This run uses the ASAP7 PDK with modified .lib files. The gates' delay, capacitance and power values were changed, so the results differ from those of the original ASAP7. The other PDK files (.lef, .gds, wire RC) are unchanged.

[src/rtl/sar_ctrl_pkg.sv]
// Shared definitions for the SAR ADC conversion scheduler.
//   - sar_state_e   : scheduler states (IDLE, SETTLE, CONVERT, DONE)
//   - *_DEFAULT     : default channel count and result width
//   - ch_idx_w()    : width of a channel index for a given channel count
package sar_ctrl_pkg;

  localparam int N_BITS_DEFAULT = 10;
  localparam int N_CH_DEFAULT   = 4;

  typedef enum logic [1:0] {
    IDLE    = 2'd0,
    SETTLE  = 2'd1,
    CONVERT = 2'd2,
    DONE    = 2'd3
  } sar_state_e;

  // Never returns 0, so a channel index always has at least one bit.
  function automatic int ch_idx_w(input int n_ch);
    return (n_ch > 1) ? $clog2(n_ch) : 1;
  endfunction

endpackage

[src/rtl/sar_rr_arbiter.sv]
// Round-robin request picker (purely combinational).
//   req     : level request per channel
//   rr_ptr  : channel with highest priority this round
//   any_req : at least one request pending
//   idx     : first requesting channel scanning upward from rr_ptr with wrap
module sar_rr_arbiter
  import sar_ctrl_pkg::*;
#(
  parameter  int N_CH = N_CH_DEFAULT,
  localparam int CH_W = ch_idx_w(N_CH)
) (
  input  logic [N_CH-1:0] req,
  input  logic [CH_W-1:0] rr_ptr,
  output logic            any_req,
  output logic [CH_W-1:0] idx
);

  logic [CH_W:0] pos;
  logic          found;

  // NOTE: every variable gets a value before the loop so no path leaves
  // it unassigned; otherwise synthesis would infer a latch.
  always_comb begin
    idx   = '0;
    found = 1'b0;
    pos   = '0;
    for (int i = 0; i < N_CH; i++) begin
      // rr_ptr + i is below 2*N_CH, so one conditional subtract wraps it.
      pos = {1'b0, rr_ptr} + (CH_W+1)'(i);
      if (pos >= (CH_W+1)'(N_CH)) pos = pos - (CH_W+1)'(N_CH);
      if (!found && req[pos[CH_W-1:0]]) begin
        idx   = pos[CH_W-1:0];
        found = 1'b1;
      end
    end
  end

  assign any_req = |req;

endmodule

[src/rtl/sar_adc_conv_scheduler.sv]
// Shares one SAR ADC core between N_CH requesting channels.
// Arbitrates round-robin, drives the analog mux select, waits SETTLE_CYCLES,
// holds the sample while the ADC converts, captures the result on eoc (or
// returns 0 with timeout_err after TIMEOUT_CYCLES) and tags it with the channel.
//   clk, reset          : system clock, synchronous active-high reset
//   req                 : level request per channel
//   grant               : one-hot pulse for the served channel (DONE cycle)
//   ch_sel              : analog mux select
//   adc_hold            : sample hold to the ADC, high for all of CONVERT
//   adc_eoc, adc_result : ADC end-of-conversion and result
//   result_data/ch      : last result and its channel, held until next DONE
//   result_valid        : one-cycle pulse when result_data/result_ch update
//   timeout_err         : pulse alongside result_valid for a timed-out conversion
//   busy                : high whenever the scheduler is not IDLE
module sar_adc_conv_scheduler
  import sar_ctrl_pkg::*;
#(
  parameter  int N_CH           = N_CH_DEFAULT,
  parameter  int N_BITS         = N_BITS_DEFAULT,
  parameter  int SETTLE_CYCLES  = 2,
  parameter  int TIMEOUT_CYCLES = 64,
  localparam int CH_W           = ch_idx_w(N_CH)
) (
  input  logic              clk,
  input  logic              reset,
  input  logic [N_CH-1:0]   req,
  output logic [N_CH-1:0]   grant,
  output logic [CH_W-1:0]   ch_sel,
  output logic              adc_hold,
  input  logic              adc_eoc,
  input  logic [N_BITS-1:0] adc_result,
  output logic [N_BITS-1:0] result_data,
  output logic [CH_W-1:0]   result_ch,
  output logic              result_valid,
  output logic              timeout_err,
  output logic              busy
);

  // One counter serves both SETTLE and CONVERT; it is cleared on every entry.
  localparam int CNT_MAX = (TIMEOUT_CYCLES > SETTLE_CYCLES) ? TIMEOUT_CYCLES : SETTLE_CYCLES;
  localparam int CNT_W   = $clog2(CNT_MAX);
  localparam logic [CNT_W-1:0] SETTLE_LAST = CNT_W'((SETTLE_CYCLES > 0) ? SETTLE_CYCLES - 1 : 0);
  localparam logic [CNT_W-1:0] TO_LAST     = CNT_W'(TIMEOUT_CYCLES - 1);
  localparam logic [N_CH-1:0]  ONE_HOT0    = N_CH'(1);

  sar_state_e       state;
  logic [CNT_W-1:0] cnt;
  logic [CH_W-1:0]  rr_ptr;
  logic             any_req;
  logic [CH_W-1:0]  arb_idx;

  sar_rr_arbiter #(.N_CH(N_CH)) u_arb (
    .req     (req),
    .rr_ptr  (rr_ptr),
    .any_req (any_req),
    .idx     (arb_idx)
  );

  // NOTE: state and outputs are registers, so they take non-blocking
  // assignments; every read in this block sees pre-edge values.
  always_ff @(posedge clk) begin
    if (reset) begin
      state        <= IDLE;
      cnt          <= '0;
      rr_ptr       <= '0;
      grant        <= '0;
      ch_sel       <= '0;
      adc_hold     <= 1'b0;
      result_data  <= '0;
      result_ch    <= '0;
      result_valid <= 1'b0;
      timeout_err  <= 1'b0;
      busy         <= 1'b0;
    end else begin
      grant        <= '0;
      result_valid <= 1'b0;
      timeout_err  <= 1'b0;

      case (state)
        IDLE: begin
          if (any_req) begin
            ch_sel <= arb_idx;
            cnt    <= '0;
            busy   <= 1'b1;
            if (SETTLE_CYCLES == 0) begin
              state    <= CONVERT;
              adc_hold <= 1'b1;
            end else begin
              state <= SETTLE;
            end
          end
        end

        SETTLE: begin
          if (cnt == SETTLE_LAST) begin
            state    <= CONVERT;
            cnt      <= '0;
            adc_hold <= 1'b1;
          end else begin
            cnt <= cnt + CNT_W'(1);
          end
        end

        CONVERT: begin
          // eoc is tested first, so eoc on the final timeout cycle is a
          // normal completion.
          if (adc_eoc || cnt == TO_LAST) begin
            state        <= DONE;
            cnt          <= '0;
            adc_hold     <= 1'b0;
            result_valid <= 1'b1;
            result_ch    <= ch_sel;
            grant        <= ONE_HOT0 << ch_sel;
            timeout_err  <= ~adc_eoc;
            result_data  <= adc_eoc ? adc_result : '0;
          end else begin
            cnt <= cnt + CNT_W'(1);
          end
        end

        DONE: begin
          // Going back through IDLE keeps hold low for at least one cycle
          // between conversions.
          state  <= IDLE;
          busy   <= 1'b0;
          rr_ptr <= (ch_sel == CH_W'(N_CH - 1)) ? '0 : ch_sel + CH_W'(1);
        end

        default: state <= IDLE;
      endcase
    end
  end

endmodule
[config.mk]
export PLATFORM = asap7
export DESIGN_NAME = sar_adc_conv_scheduler
export DESIGN_NICKNAME = d
export VERILOG_FILES = /design/src/rtl/sar_ctrl_pkg.sv /design/src/rtl/sar_rr_arbiter.sv /design/src/rtl/sar_adc_conv_scheduler.sv
export SDC_FILE = /design/constraint.sdc
export NUM_CORES = 1
export LEC_CHECK = 0
export BUFFER_PORTS_ARGS = -buffer_cell BUFx2_ASAP7_75t_R
export CAP_MARGIN = 20
export CORE_ASPECT_RATIO = 1.1
export CORE_MARGIN = 1
export CORE_UTILIZATION = 50
export CORNER = TC
export CTS_BUF_LIST = BUFx16f_ASAP7_75t_R
export CTS_CLUSTER_SIZE = 28
export DETAILED_ROUTE_END_ITERATION = 6
export GPL_TIMING_DRIVEN = 0
export PLACE_DENSITY = 0.72
export SETUP_SLACK_MARGIN = 15.0
export SYNTH_ARGS = -nofsm -noshare
export SYNTH_HDL_FRONTEND = slang
export SYNTH_SLANG_ARGS = --single-unit
export TC_NLDM_LIB_FILES = /design/modified/asap7sc7p5t_AO_RVT_TT_nldm_211120.lib /design/modified/asap7sc7p5t_INVBUF_RVT_TT_nldm_220122.lib /design/modified/asap7sc7p5t_OA_RVT_TT_nldm_211120.lib /design/modified/asap7sc7p5t_SIMPLE_RVT_TT_nldm_211120.lib /design/modified/asap7sc7p5t_SEQ_RVT_TT_nldm_220123.lib
[constraint.sdc]
# times in ps, capacitances in fF
create_clock -name clk -period 510 [get_ports clk]
set_input_delay 127.5 -clock clk [delete_from_list [all_inputs] [get_ports clk]]
set_output_delay 127.5 -clock clk [all_outputs]
set_load 2 [all_outputs]
[asap7_excerpts/config.mk]
# Excerpt of asap7/config.mk
# The design's config.mk overrides what is set with ?=.
export DONT_USE_CELLS          = *x1p*_ASAP7* *xp*_ASAP7*
export DONT_USE_CELLS          += SDF* ICG*
export MIN_ROUTING_LAYER       ?= M2
export MIN_CLK_ROUTING_LAYER   ?= M4
export MAX_ROUTING_LAYER       ?= M7
[asap7_excerpts/tech.lef]
# Excerpt of asap7/lef/asap7_tech_1x_201209.lef
LAYER M1
  TYPE ROUTING ;
  DIRECTION VERTICAL ;
  PITCH 0.036 ;
  WIDTH 0.018 ;
END M1
LAYER M2
  TYPE ROUTING ;
  DIRECTION HORIZONTAL ;
  WIDTH 0.018 ;
  PITCH 0.045 0.036 ;
END M2
LAYER M3
  TYPE ROUTING ;
  DIRECTION VERTICAL ;
  PITCH 0.036 ;
  WIDTH 0.018 ;
END M3
LAYER M4
  TYPE ROUTING ;
  DIRECTION HORIZONTAL ;
  PITCH 0.048 ;
  WIDTH 0.024 ;
END M4
LAYER M5
  TYPE ROUTING ;
  DIRECTION VERTICAL ;
  PITCH 0.048 ;
  WIDTH 0.024 ;
END M5
LAYER M6
  TYPE ROUTING ;
  DIRECTION HORIZONTAL ;
  PITCH 0.064 ;
  WIDTH 0.032 ;
END M6
LAYER M7
  TYPE ROUTING ;
  DIRECTION VERTICAL ;
  PITCH 0.064 ;
  WIDTH 0.032 ;
  TYPE ROUTING ;
  DIRECTION VERTICAL ;
END M7
# Excerpt of asap7/lef/asap7sc7p5t_28_R_1x_220121a.lef
SITE asap7sc7p5t
  CLASS CORE ;
  SIZE 0.054 BY 0.270 ;
END asap7sc7p5t
[asap7_excerpts/setRC.tcl]
# Excerpt of asap7/setRC.tcl
# Resistance in kohm and capacitance in fF, per um of wire. Final timing uses extracted values instead.
set_layer_rc -layer M2 -resistance 4.62311E-02 -capacitance 1.84542E-01
set_layer_rc -layer M3 -resistance 3.63251E-02 -capacitance 1.53955E-01
set_layer_rc -layer M4 -resistance 2.03083E-02 -capacitance 1.89434E-01
set_layer_rc -layer M5 -resistance 1.93005E-02 -capacitance 1.71593E-01
set_layer_rc -layer M6 -resistance 1.18619E-02 -capacitance 1.76146E-01
set_layer_rc -layer M7 -resistance 1.25311E-02 -capacitance 1.47030E-01
set_wire_rc -signal -resistance 3.23151E-02 -capacitance 1.73323E-01
set_wire_rc -clock -resistance 5.13971E-02 -capacitance 1.44549E-01
[asap7_excerpts/modified/cells.lib]
/* modified .lib (not the original values) */
/* An excerpt, not the whole library; the values are the modified ones that the flow read. Cells:
   for some kinds of gate, the type with the most total area after synthesis of run 1. It also
   covers part of the worst setup path after layout of run 1. Delay tables are given for some arcs
   of that path, cut to the rows and columns near its slews and loads. The other tables are samples,
   cut to their first index points. All files have the units and conditions of the first. Other
   cells, attributes and tables are omitted. */
/* /design/modified/asap7sc7p5t_AO_RVT_TT_nldm_211120.lib (modified) */
library (asap7sc7p5t_AO_RVT_TT_nldm_211120) {
  delay_model : table_lookup;
  capacitive_load_unit (1,ff);
  leakage_power_unit : "1pW";
  time_unit : "1ps";
  voltage_unit : "1V";
  nom_voltage : 0.7;
  lu_table_template (delay_template_7x7_x1) {
    variable_1 : input_net_transition;
    variable_2 : total_output_net_capacitance;
  }
  power_lut_template (power_template_7x7_x1) {
    variable_1 : input_transition_time;
    variable_2 : total_output_net_capacitance;
  }
  cell (AO32x1_ASAP7_75t_R) {
    area : 0.11664;
    leakage_power () {
      value : 198.643;
    }
    pin (Y) {
      direction : output;
      function : "(A1 * A2 * A3) + (B1 * B2)";
      timing () {
        related_pin : "A1";
        timing_sense : positive_unate;
        timing_type : combinational;
        cell_rise (delay_template_7x7_x1) {
          index_1 ("5, 10");
          index_2 ("0.72, 1.44");
          values ( \
            "23.0191, 26.8369", \
            "24.3643, 28.238" \
          );
        }
      }
      internal_power () {
        related_pin : "B2";
        when : "(!A1 * !A2 * !A3 * B1)";
        rise_power (power_template_7x7_x1) {
          index_1 ("5, 10");
          index_2 ("0.72, 1.44");
          values ( \
            "0.118143, 0.122428", \
            "0.11524, 0.119476" \
          );
        }
      }
    }
    pin (A1) {
      direction : input;
      capacitance : 0.371775;
    }
    pin (A2) {
      direction : input;
      capacitance : 0.308485;
    }
    pin (A3) {
      direction : input;
      capacitance : 0.344342;
    }
    pin (B1) {
      direction : input;
      capacitance : 0.327858;
    }
    pin (B2) {
      direction : input;
      capacitance : 0.296838;
    }
  }
}
/* /design/modified/asap7sc7p5t_INVBUF_RVT_TT_nldm_220122.lib (modified) */
library (asap7sc7p5t_INVBUF_RVT_TT_nldm_211120) {
  lu_table_template (delay_template_7x7_x1) {
    variable_1 : input_net_transition;
    variable_2 : total_output_net_capacitance;
  }
  power_lut_template (power_template_7x7_x1) {
    variable_1 : input_transition_time;
    variable_2 : total_output_net_capacitance;
  }
  cell (BUFx2_ASAP7_75t_R) {
    area : 0.0729;
    leakage_power () {
      value : 200.546;
    }
    pin (Y) {
      direction : output;
      function : "A";
      timing () {
        related_pin : "A";
        timing_sense : positive_unate;
        timing_type : combinational;
        cell_rise (delay_template_7x7_x1) {
          index_1 ("40, 80");
          index_2 ("1.44, 2.88");
          values ( \
            "50.8375, 57.1136", \
            "64.3549, 70.8179" \
          );
        }
        cell_fall (delay_template_7x7_x1) {
          index_1 ("20, 40");
          index_2 ("1.44, 2.88, 5.76");
          values ( \
            "43.8551, 49.3471, 58.9085", \
            "55.6992, 61.4957, 71.2185" \
          );
        }
      }
    }
    pin (A) {
      direction : input;
      capacitance : 0.411395;
    }
  }
  cell (INVx1_ASAP7_75t_R) {
    area : 0.04374;
    leakage_power () {
      value : 45.5313;
    }
    pin (Y) {
      direction : output;
      function : "!A";
      timing () {
        related_pin : "A";
        timing_sense : negative_unate;
        timing_type : combinational;
        cell_rise (delay_template_7x7_x1) {
          index_1 ("20, 40");
          index_2 ("0.72, 1.44, 2.88");
          values ( \
            "22.0271, 29.0103, 40.2127", \
            "29.8108, 39.3273, 53.6486" \
          );
        }
      }
      internal_power () {
        related_pin : "A";
        rise_power (power_template_7x7_x1) {
          index_1 ("5, 10");
          index_2 ("0.72, 1.44, 2.88");
          values ( \
            "0.100908, 0.103548, 0.105332", \
            "0.0964767, 0.0989675, 0.0997303" \
          );
        }
      }
    }
    pin (A) {
      direction : input;
      capacitance : 0.464946;
    }
  }
}
/* /design/modified/asap7sc7p5t_OA_RVT_TT_nldm_211120.lib (modified) */
library (asap7sc7p5t_OA_RVT_TT_nldm_211120) {
  lu_table_template (delay_template_7x7_x1) {
    variable_1 : input_net_transition;
    variable_2 : total_output_net_capacitance;
  }
  cell (OA211x2_ASAP7_75t_R) {
    area : 0.11664;
    leakage_power () {
      value : 156.862;
    }
    pin (Y) {
      direction : output;
      function : "(A1 * B * C) + (A2 * B * C)";
      timing () {
        related_pin : "A1";
        timing_sense : positive_unate;
        timing_type : combinational;
        cell_rise (delay_template_7x7_x1) {
          index_1 ("5, 10");
          index_2 ("1.44, 2.88");
          values ( \
            "25.7887, 29.8929", \
            "27.17, 31.2792" \
          );
        }
      }
    }
    pin (A1) {
      direction : input;
      capacitance : 0.351426;
    }
    pin (A2) {
      direction : input;
      capacitance : 0.372174;
    }
    pin (B) {
      direction : input;
      capacitance : 0.283545;
    }
    pin (C) {
      direction : input;
      capacitance : 0.291207;
    }
  }
}
/* /design/modified/asap7sc7p5t_SIMPLE_RVT_TT_nldm_211120.lib (modified) */
library (asap7sc7p5t_SIMPLE_RVT_TT_nldm_211120) {
  lu_table_template (delay_template_7x7_x1) {
    variable_1 : input_net_transition;
    variable_2 : total_output_net_capacitance;
  }
  cell (AND3x1_ASAP7_75t_R) {
    area : 0.08748;
    leakage_power () {
      value : 107.813;
    }
    pin (Y) {
      direction : output;
      function : "(A * B * C)";
      timing () {
        related_pin : "A";
        timing_sense : positive_unate;
        timing_type : combinational;
        cell_rise (delay_template_7x7_x1) {
          index_1 ("5, 10, 20");
          index_2 ("0.72, 1.44");
          values ( \
            "28.9122, 33.905", \
            "30.6227, 35.6779", \
            "34.4059, 39.3158" \
          );
        }
      }
    }
    pin (A) {
      direction : input;
      capacitance : 0.542575;
    }
    pin (B) {
      direction : input;
      capacitance : 0.508774;
    }
    pin (C) {
      direction : input;
      capacitance : 0.508107;
    }
  }
  cell (NAND2x1_ASAP7_75t_R) {
    area : 0.08748;
    leakage_power () {
      value : 142.327;
    }
    pin (Y) {
      direction : output;
      function : "(!A) + (!B)";
      timing () {
        related_pin : "A";
        timing_sense : negative_unate;
        timing_type : combinational;
        cell_rise (delay_template_7x7_x1) {
          index_1 ("5, 10");
          index_2 ("0.72, 1.44");
          values ( \
            "18.575, 23.8809", \
            "21.6456, 27.1257" \
          );
        }
      }
    }
    pin (A) {
      direction : input;
      capacitance : 0.81195;
    }
    pin (B) {
      direction : input;
      capacitance : 0.812071;
    }
  }
  cell (NOR2x1_ASAP7_75t_R) {
    area : 0.08748;
    leakage_power () {
      value : 69.7534;
    }
    pin (Y) {
      direction : output;
      function : "(!A * !B)";
      timing () {
        related_pin : "A";
        timing_sense : negative_unate;
        timing_type : combinational;
        cell_rise (delay_template_7x7_x1) {
          index_1 ("5, 10, 20");
          index_2 ("0.72, 1.44, 2.88");
          values ( \
            "13.5794, 17.6844, 25.7713", \
            "15.7793, 19.9168, 28.0457", \
            "19.2723, 23.8761, 32.0487" \
          );
        }
      }
    }
    pin (A) {
      direction : input;
      capacitance : 0.871183;
    }
    pin (B) {
      direction : input;
      capacitance : 0.884947;
    }
  }
  cell (OR3x1_ASAP7_75t_R) {
    area : 0.08748;
    leakage_power () {
      value : 92.8593;
    }
    pin (Y) {
      direction : output;
      function : "(A) + (B) + (C)";
      timing () {
        related_pin : "A";
        timing_sense : positive_unate;
        timing_type : combinational;
        cell_rise (delay_template_7x7_x1) {
          index_1 ("5, 10, 20");
          index_2 ("0.72, 1.44");
          values ( \
            "18.8927, 23.2383", \
            "21.2722, 25.6096", \
            "25.3547, 29.7026" \
          );
        }
      }
    }
    pin (A) {
      direction : input;
      capacitance : 0.449547;
    }
    pin (B) {
      direction : input;
      capacitance : 0.420327;
    }
    pin (C) {
      direction : input;
      capacitance : 0.420544;
    }
  }
  cell (XOR2x2_ASAP7_75t_R) {
    area : 0.16038;
    leakage_power () {
      value : 370.907;
    }
    pin (Y) {
      direction : output;
      function : "(A * !B) + (!A * B)";
      timing () {
        related_pin : "A";
        timing_sense : positive_unate;
        timing_type : combinational;
        when : "!B";
        cell_rise (delay_template_7x7_x1) {
          index_1 ("5, 10");
          index_2 ("1.44, 2.88, 5.76");
          values ( \
            "41.8831, 48.9863, 61.16", \
            "44.0765, 51.1748, 63.3483" \
          );
        }
      }
    }
    pin (A) {
      direction : input;
      capacitance : 0.893212;
    }
    pin (B) {
      direction : input;
      capacitance : 0.94287;
    }
  }
}
/* /design/modified/asap7sc7p5t_SEQ_RVT_TT_nldm_220123.lib (modified) */
library (asap7sc7p5t_SEQ_RVT_TT_nldm_220123) {
  lu_table_template (delay_template_7x7) {
    variable_1 : input_net_transition;
    variable_2 : total_output_net_capacitance;
  }
  power_lut_template (passive_power_template_7x1) {
    variable_1 : input_transition_time;
  }
  cell (DFFHQNx1_ASAP7_75t_R) {
    area : 0.2916;
    leakage_power () {
      value : 190.682;
    }
    pin (QN) {
      direction : output;
      function : "IQN";
      timing () {
        related_pin : "CLK";
        timing_sense : non_unate;
        timing_type : rising_edge;
        cell_fall (delay_template_7x7) {
          index_1 ("10, 20, 40");
          index_2 ("0.72, 1.44");
          values ( \
            "70.2316, 78.0261", \
            "75.106, 82.9027", \
            "83.506, 91.2907" \
          );
        }
      }
    }
    pin (CLK) {
      direction : input;
      capacitance : 0.318073;
      internal_power () {
        when : "(!D * !QN)";
        fall_power (passive_power_template_7x1) {
          index_1 ("5, 10");
          values ( \
            "0.619744, 0.616037" \
          );
        }
      }
    }
    pin (D) {
      direction : input;
      capacitance : 0.374411;
    }
    ff (IQN,IQNN) {
      clocked_on : "CLK";
      next_state : "!D";
    }
  }
}
The following results are with the modified .lib, not the original.
[Use of the excerpt's cells after synthesis of run 1]
Instances and area
  DFFHQNx1: number 32, total area 9.331 µm²
  AO32x1: number 13, total area 1.516 µm²
  INVx1: number 33, total area 1.443 µm²
  BUFx2: number 16, total area 1.166 µm²
  OR3x1: number 12, total area 1.050 µm²
  AND3x1: number 9, total area 0.787 µm²
  OA211x2: number 5, total area 0.583 µm²
  NAND2x1: number 5, total area 0.437 µm²
  XOR2x2: number 2, total area 0.321 µm²
  NOR2x1: number 3, total area 0.262 µm²
  types not in the excerpt (22): number 50, total area 5.628 µm²
  total: number 180, total area 22.526 µm²

[Worst setup path after layout of run 1, arc by arc]
With extracted wires. A load is pins plus wire; the timer also models wire resistance, so a delay can differ from the table's value at that load.
Launch
  path type: reg-to-output
  clock arrival at the launching flip-flop: 72.7 ps
Arc by arc
  DFFHQNx1: timing arc CLK->QN, edges rise->fall, wire delay to the input 0.0 ps, input slew 15.7 ps, fanout 1, load capacitance 0.48 fF, cell delay 70.4 ps
  BUFx2: timing arc A->Y, edges fall->fall, wire delay to the input 0.0 ps, input slew 24.2 ps, fanout 6, load capacitance 3.80 fF, cell delay 54.8 ps
  INVx1: timing arc A->Y, edges fall->rise, wire delay to the input 0.4 ps, input slew 33.3 ps, fanout 4, load capacitance 1.92 fF, cell delay 40.2 ps
  BUFx2: timing arc A->Y, edges rise->rise, wire delay to the input 0.2 ps, input slew 48.3 ps, fanout 1, load capacitance 2.26 fF, cell delay 57.1 ps
End of the path
  data arrival time: 296.0 ps
  required time: 382.5 ps
  setup slack: 86.5 ps

The following results are with the modified .lib, not the original.
==> results of run 1 <==
-- final cells by class --
type                    instances  area (µm²)
plain buffers                  25        2.07
clock buffers                   5        1.60
clock inverters                 2       0.146
fillers                       218        14.7
well taps                      50        1.46
inverters                      33        1.44
multi-input cells              90        9.68
repair buffers                 36        2.62
flip-flops and latches         32        9.33
-- worst max path at each step --
stage | startpoint | endpoint | cells after the start
after floorplan | req[1] | cnt[3] | 5
after global placement | req[2] | cnt[3] | 5
after detailed placement | req[2] | cnt[2] | 5
after CTS | ch_sel[0] | ch_sel[0] | 3
after global routing | ch_sel[0] | ch_sel[0] | 3
final | ch_sel[0] | ch_sel[0] | 3
-- cell families after synthesis --
logic type             Yosys count  share of synthesized area
AND/OR/NAND/NOR                 54                      0.238
flip-flops                      32                      0.414
buffers and inverters           58                      0.156
AO/OA/AOI/OAI                   32                      0.163
XOR/XNOR                         4                     0.0291
-- per-stage QoR --
step | setup slack, ps | instances | area [µm²]
2_1_floorplan | 106 | 180 | 22.5
3_3_place_gp | 67.8 | 266 | 26.6
3_5_place_dp | 63.5 | 266 | 26.6
4_1_cts | 85.9 | 273 | 28.4
5_1_grt | 75.3 | 273 | 28.4
6_report | 86.5 | 273 | 28.4
-- registers in the layout (all words and copies together) (netlist names), 2 cells and up --
signal,cells
result_ch,2
result_data,10
state,2
cnt,6
rr_ptr,2
ch_sel,2
grant,4
-- routing by layer --
metal,up-vias,share of wire,wire (µm)
M2,842,0.34,139
M5,0,0.042,17
M7,-,0,0
M6,0,0,0
M1,674,-,-
M3,89,0.49,198
M4,20,0.12,50
-- cell usage in the layout, fill, tap and decap left out, types with 5 or more instances in the layout --
cell       n
BUFx2     52
INVx1     33
DFFHQNx1  32
AO32x1    13
OR3x1     12
AND3x1     9
BUFx3      6
AO21x1     6
NAND2x1    5
AND2x2     5
OA211x2    5
BUFx16f    5
-- Yosys cell counts --
library cell	number
NOR2x1	3
INVx1	33
XOR2x2	2
XOR2x1	1
NAND3x2	1
AO21x1	6
OR2x2	4
AND4x2	1
OA211x2	5
OA21x2	2
DFFHQNx1	32
AND4x1	2
AO32x1	13
BUFx6f	1
AOI211x1	2
NAND3x1	1
XNOR2x2	1
AND2x2	5
OR3x1	12
BUFx2	16
OR4x2	4
AND3x1	9
AOI22x1	1
NAND2x1	5
NOR3x1	1
OAI21x1	2
AND3x2	3
AOI21x1	1
OR2x4	1
BUFx4f	2
OR4x1	2
BUFx3	6
-- where the power goes --
group | leakage, nW | switching [mW] | internal (mW) | total, mW
Sequential | 5.85 | 0.00134 | 0.0842 | 0.0856
Clock | 3.90 | 0.0245 | 0.0565 | 0.0810
Combinational | 23.8 | 0.0108 | 0.0120 | 0.0228
==> results.md, run 1 <==
* R2r setup slk at 124 ps
* Fin util at 0.659
* Post-CTS Resized at 0
* I/O pin cnt at 39
* Gr usage total at 0.0718
* Final wirelength at 407 µm
* CP max-delay cell: DFFHQNx1
* Hold depth at 2
* Synthesis-stage register bit count at 32
* Lkg Pwr at 33.6 nW
* GRT M4 Usage at 0.0444
* PortBufs at 36
* Via count at 1625
* Clk slew on worst S/H paths at 16 ps
* DIE WIDTH at 8.40 µm
* Final Wtd Congestion at 0.517
* Largest fanout on the critical path at 6
* Root Driver: BUFx16f
* Element type at the critical path end: primary output
* Clock skew at 3.02 ps
* Starting DRC count in detailed routing at 20
* Final nets at 240
* Pre-antenna DRT Iters at 3
* Share of cells above drive strength 1 at 0.435
* Final ANT Viol Nets at 0
* RR Startpoint: state[1]
* Via count normalized by instance count at 5.95
* Pwr Density at 6680 nW/µm²
* Ranking of synthesized cells by area: DFFHQNx1 41%, AO32x1 6.7%, INVx1 6.4%, BUFx2 5.2%, OR3x1 4.7%
* CTS tree: done
* Slew margin rel. at 0.758
* Max-slew violation count at 0
* RSZ-0062 raised after global routing: no
* Syn avg cell area at 0.125 µm²
* Inserted Diodes at 0
* Area share of the largest cell type after synthesis at 0.414
* WP data arrival at 296 ps
* Syn_nets at 197
* Core ar. at 43.0 µm²
* Global-route wire length before repair at 674 µm
* Total CTS buffers at 5
* Yosys top cell by area: DFFHQNx1
* Largest stage delay on the critical path at 70 ps
* Worst-Skew Late Latency at 73 ps
* TNS Setup at 0 ps
* Worst min path class: primary input to flop
* Final Setup Violations at 0
* Critical Path RT at 383 ps
* Sink Count at 32
* Final Cycle Share at 0.830
* Hold EP: state[1]
* Grt total ovfl at 0
* Crit-path cells: BUFx2 -> INVx1 -> BUFx2
* Synthesized area at 22.5 µm²
* GRT M2 Usage at 0.136
* Worst hold slack at 80.2 ps
* Post-CTS Setup Repair Bufs at 0
* Crit path max-delay family: buffers and inverters
* Overall power at 0.189 mW
* F_max at 2.36 GHz
* Terminus of the critical flop-to-flop path: cnt[5]
* Setup CP Type: flop to primary output
* Initial core utilization at 0.524
* Peak VDD IR at 1.84 mV
* Die Area at 75.9 µm²
* Post-DR wirelength/cell at 1.49 µm
* Global routing's busiest layer: M3
* Final critical-path required period at 424 ps
* Syn-to-layout area delta at 25.9%
* Drc violations at 0
* Cts hold-fix bufs at 0
* Hold_sp: reset
* M3 Resource Use GR at 0.142
* Crit path launch type: flop
* Sequential share of the synthesized area at 0.414
* Distinct cells, synth at 32
* Most used cell, CP: BUFx2
* Status: completed
* Max_cap viols at 0
* Largest net degree at the start of global routing at 11
* Vias in the first global route at 1642
* Clock Path Buffers at 2
* H-tree Lvls at 2
* FP Rows at 25
* Mapped Cells at 180
* Slew @ Worst Pin at 77.6 ps
* Reg2reg path depth at 6
* HPWL after DPL at 312 µm
* Crit path buf inv count at 3
* Synth Warn # at 1
* Final Hold Vio Count at 0
* Die height at 9.04 µm
Power figures use the tool's default switching activity.
==> run 2, diff against run 1 <==
- clock period: 510 -> 409 ps (I/O delays scaled with it)
The following results are with the modified .lib, not the original.
==> run 2 against run 1 <==
  * Sequential power increased by 25%
  * Via count is 0.55% lower
  * Clock skew about the same
  * Non-clock buffer count stayed put
  * Core utilization increased by 0.27 points
  * Global-route usage is the same
  * Clock power rose by 25%
  * Design area is 0.41% higher
  * Final cell count unchanged
  * Count of clock-buffer cells in the layout unchanged
  * Sequential share of layout area decreased by 0.13 points
  * Routed wire length rose by 0.49%
  * Largest power group unchanged
  * Highest routed layer unchanged
==> results.md, run 2 (same netlist as run 1, synthesis figures left out) <==
* FP Rows at 25 (unchanged)
* Pwr Density at 8310 nW/µm² (was 6680 nW/µm²)
* Setup CP Type: flop to primary output (unchanged)
* Core ar. at 43.0 µm² (unchanged)
* Biggest regs: result_data: 10 flops, cnt: 6 flops, grant: 4 flops (unchanged)
* Pre-antenna DRT Iters at 4 (was 3)
* Starting DRC count in detailed routing at 21 (was 20)
* Final Cycle Share at 0.939
* Crit path launch type: flop (unchanged)
* Final Wtd Congestion at 0.517 (unchanged)
* Worst min path class: primary input to flop (unchanged)
* Peak VDD IR at 2.30 mV (was 1.84 mV)
* Inserted Diodes at 0 (unchanged)
* Final Hold Vio Count at 0 (unchanged)
* Final ANT Viol Nets at 0 (unchanged)
* Gr usage total at 0.0718 (unchanged)
* DIE WIDTH at 8.40 µm (unchanged)
* Final critical-path required period at 384 ps
* WP data arrival at 282 ps (was 296 ps)
* Register area at 9.33 µm² (unchanged)
* Max_cap viols at 0 (unchanged)
* I/O pin cnt at 39 (unchanged)
* Via count at 1616 (was 1625)
* Drc violations at 0 (unchanged)
* Multi-input logic area at 9.74 µm² (was 9.68 µm²)
* Post-DP Area at 26.6 µm² (unchanged)
* Initial core utilization at 0.524 (unchanged)
* M2 Wirelength at 141 µm (was 139 µm)
* Design area at 28.5 µm² (was 28.4 µm²)
* PortBufs at 36 (unchanged)
* Filler cell count at 219 (was 218)
* Share of cells above drive strength 1 at 0.448 (was 0.435)
* Clock skew at 2.98 ps (was 3.02 ps)
* Final Setup Violations at 0 (unchanged)
* Largest Register: result_data (unchanged)
* Element type at the critical path end: primary output (unchanged)
* Die Area at 75.9 µm² (unchanged)
* Final nets at 240 (unchanged)
* RSZ-0062 raised after global routing: no (unchanged)
* M4 wire length at 50 µm (unchanged)
* Cts hold-fix bufs at 0 (unchanged)
* CP max-delay cell: DFFHQNx1 (unchanged)
* HPWL after DPL at 312 µm (unchanged)
* Grt total ovfl at 0 (unchanged)
* CTS tree: done (unchanged)
* Most used cell, CP: BUFx2 (unchanged)
* Final wirelength at 409 µm (was 407 µm)
* Max-slew violation count at 0 (unchanged)
* Largest stage delay on the critical path at 70 ps (about the same)
* Commonest non-fill, non-tap cells in the layout: 52 x BUFx2, 32 x DFFHQNx1, 31 x INVx1 (was 52 x BUFx2, 33 x INVx1, 32 x DFFHQNx1)
* Total CTS buffers at 5 (unchanged)
* Crit-path cells: BUFx2 -> INVx2 -> BUFx2 (was BUFx2 -> INVx1 -> BUFx2)
* Global-route wire length before repair at 674 µm (unchanged)
* Most common cell after layout, fill and taps aside: BUFx2 (unchanged)
* Max reg flops at 10 (unchanged)
* Place WS at -12.3 ps (was 63.5 ps)
* Largest fanout on the critical path at 6 (unchanged)
* Worst-Skew Late Latency at 73 ps (about the same)
* Fin util at 0.662 (was 0.659)
* Sink Count at 32 (unchanged)
* Slew @ Worst Pin at 76.7 ps (was 77.6 ps)
* Crit path buf inv count at 3 (unchanged)
* Slack of the critical path at 25.2 ps (was 86.5 ps)
* Worst hold slack at 54.5 ps (was 80.2 ps)
* Slew margin rel. at 0.760 (was 0.758)
* Clk slew on worst S/H paths at 16 ps (about the same)
* Post-CTS Setup Repair Bufs at 0 (unchanged)
* Via count normalized by instance count at 5.92 (was 5.95)
* Clock Path Buffers at 2 (unchanged)
* F_max at 2.61 GHz
* Status: completed (unchanged)
* Root Driver: BUFx16f (unchanged)
* Die height at 9.04 µm (unchanged)
* Lkg Pwr at 34.0 nW (was 33.6 nW)
* H-tree Lvls at 2 (unchanged)
* Crit path max-delay family: buffers and inverters (unchanged)
* M3 routed WL at 199 µm (was 198 µm)
* Critical Path RT at 307 ps (was 383 ps)
* Vias in the first global route at 1642 (unchanged)
* Syn-to-layout area delta at 26.4% (was 25.9%)
* Post-DR wirelength/cell at 1.50 µm (was 1.49 µm)
* Largest net degree at the start of global routing at 11 (unchanged)
==> run 2: final timing paths <==
check,slack (ps),start,endpoint,cells past startpoint
max,25,ch_sel[0],ch_sel[0],3
max reg2reg,27,state[0],cnt[5],6
min reg2reg,97,ch_sel[1],grant[0],1
min,54,reset,state[1],2
==> run 2: where the power goes <==
group          switching (mW)  total (mW)  internal (mW)
combinational          0.0136      0.0287         0.0151
clock                  0.0305       0.101         0.0705
sequential            0.00174       0.107          0.105
==> run 2: repair_timing <==
action / 4_1_cts / 5_1_grt
gates cloned: 0 / 0
setup endpoints to repair: 1 / 3
resized for setup: 1 / 3
==> run 2: through the flow <==
stage                     power (mW)  setup TNS, ps  instances
final                          0.236              0        273
after global routing           0.242              0        273
after CTS                      0.237              0        273
after detailed placement       0.138          -56.4        266
after global placement         0.138          -23.2        266
after floorplan                0.132              0        180
==> run 2: cell type report <==
class,instances,share of cell area
multi-input combinational,90,0.342
sequential,32,0.328
timing repair buffer,36,0.0922
buffer,25,0.0737
clock buffer,5,0.0563
inverter,33,0.0517
tap,50,0.0512
clock inverter,2,0.00512
==> run 2: metal layers <==
metal / global-route usage / part of all wire / vias up
M6: 0 / 0 / 0
M4: 0.0444 / 0.12 / 22
M2: 0.136 / 0.34 / 825
M3: 0.142 / 0.49 / 94
M5: 0.0299 / 0.044 / 0
M1: - / - / 675
M7: 0 / 0 / -
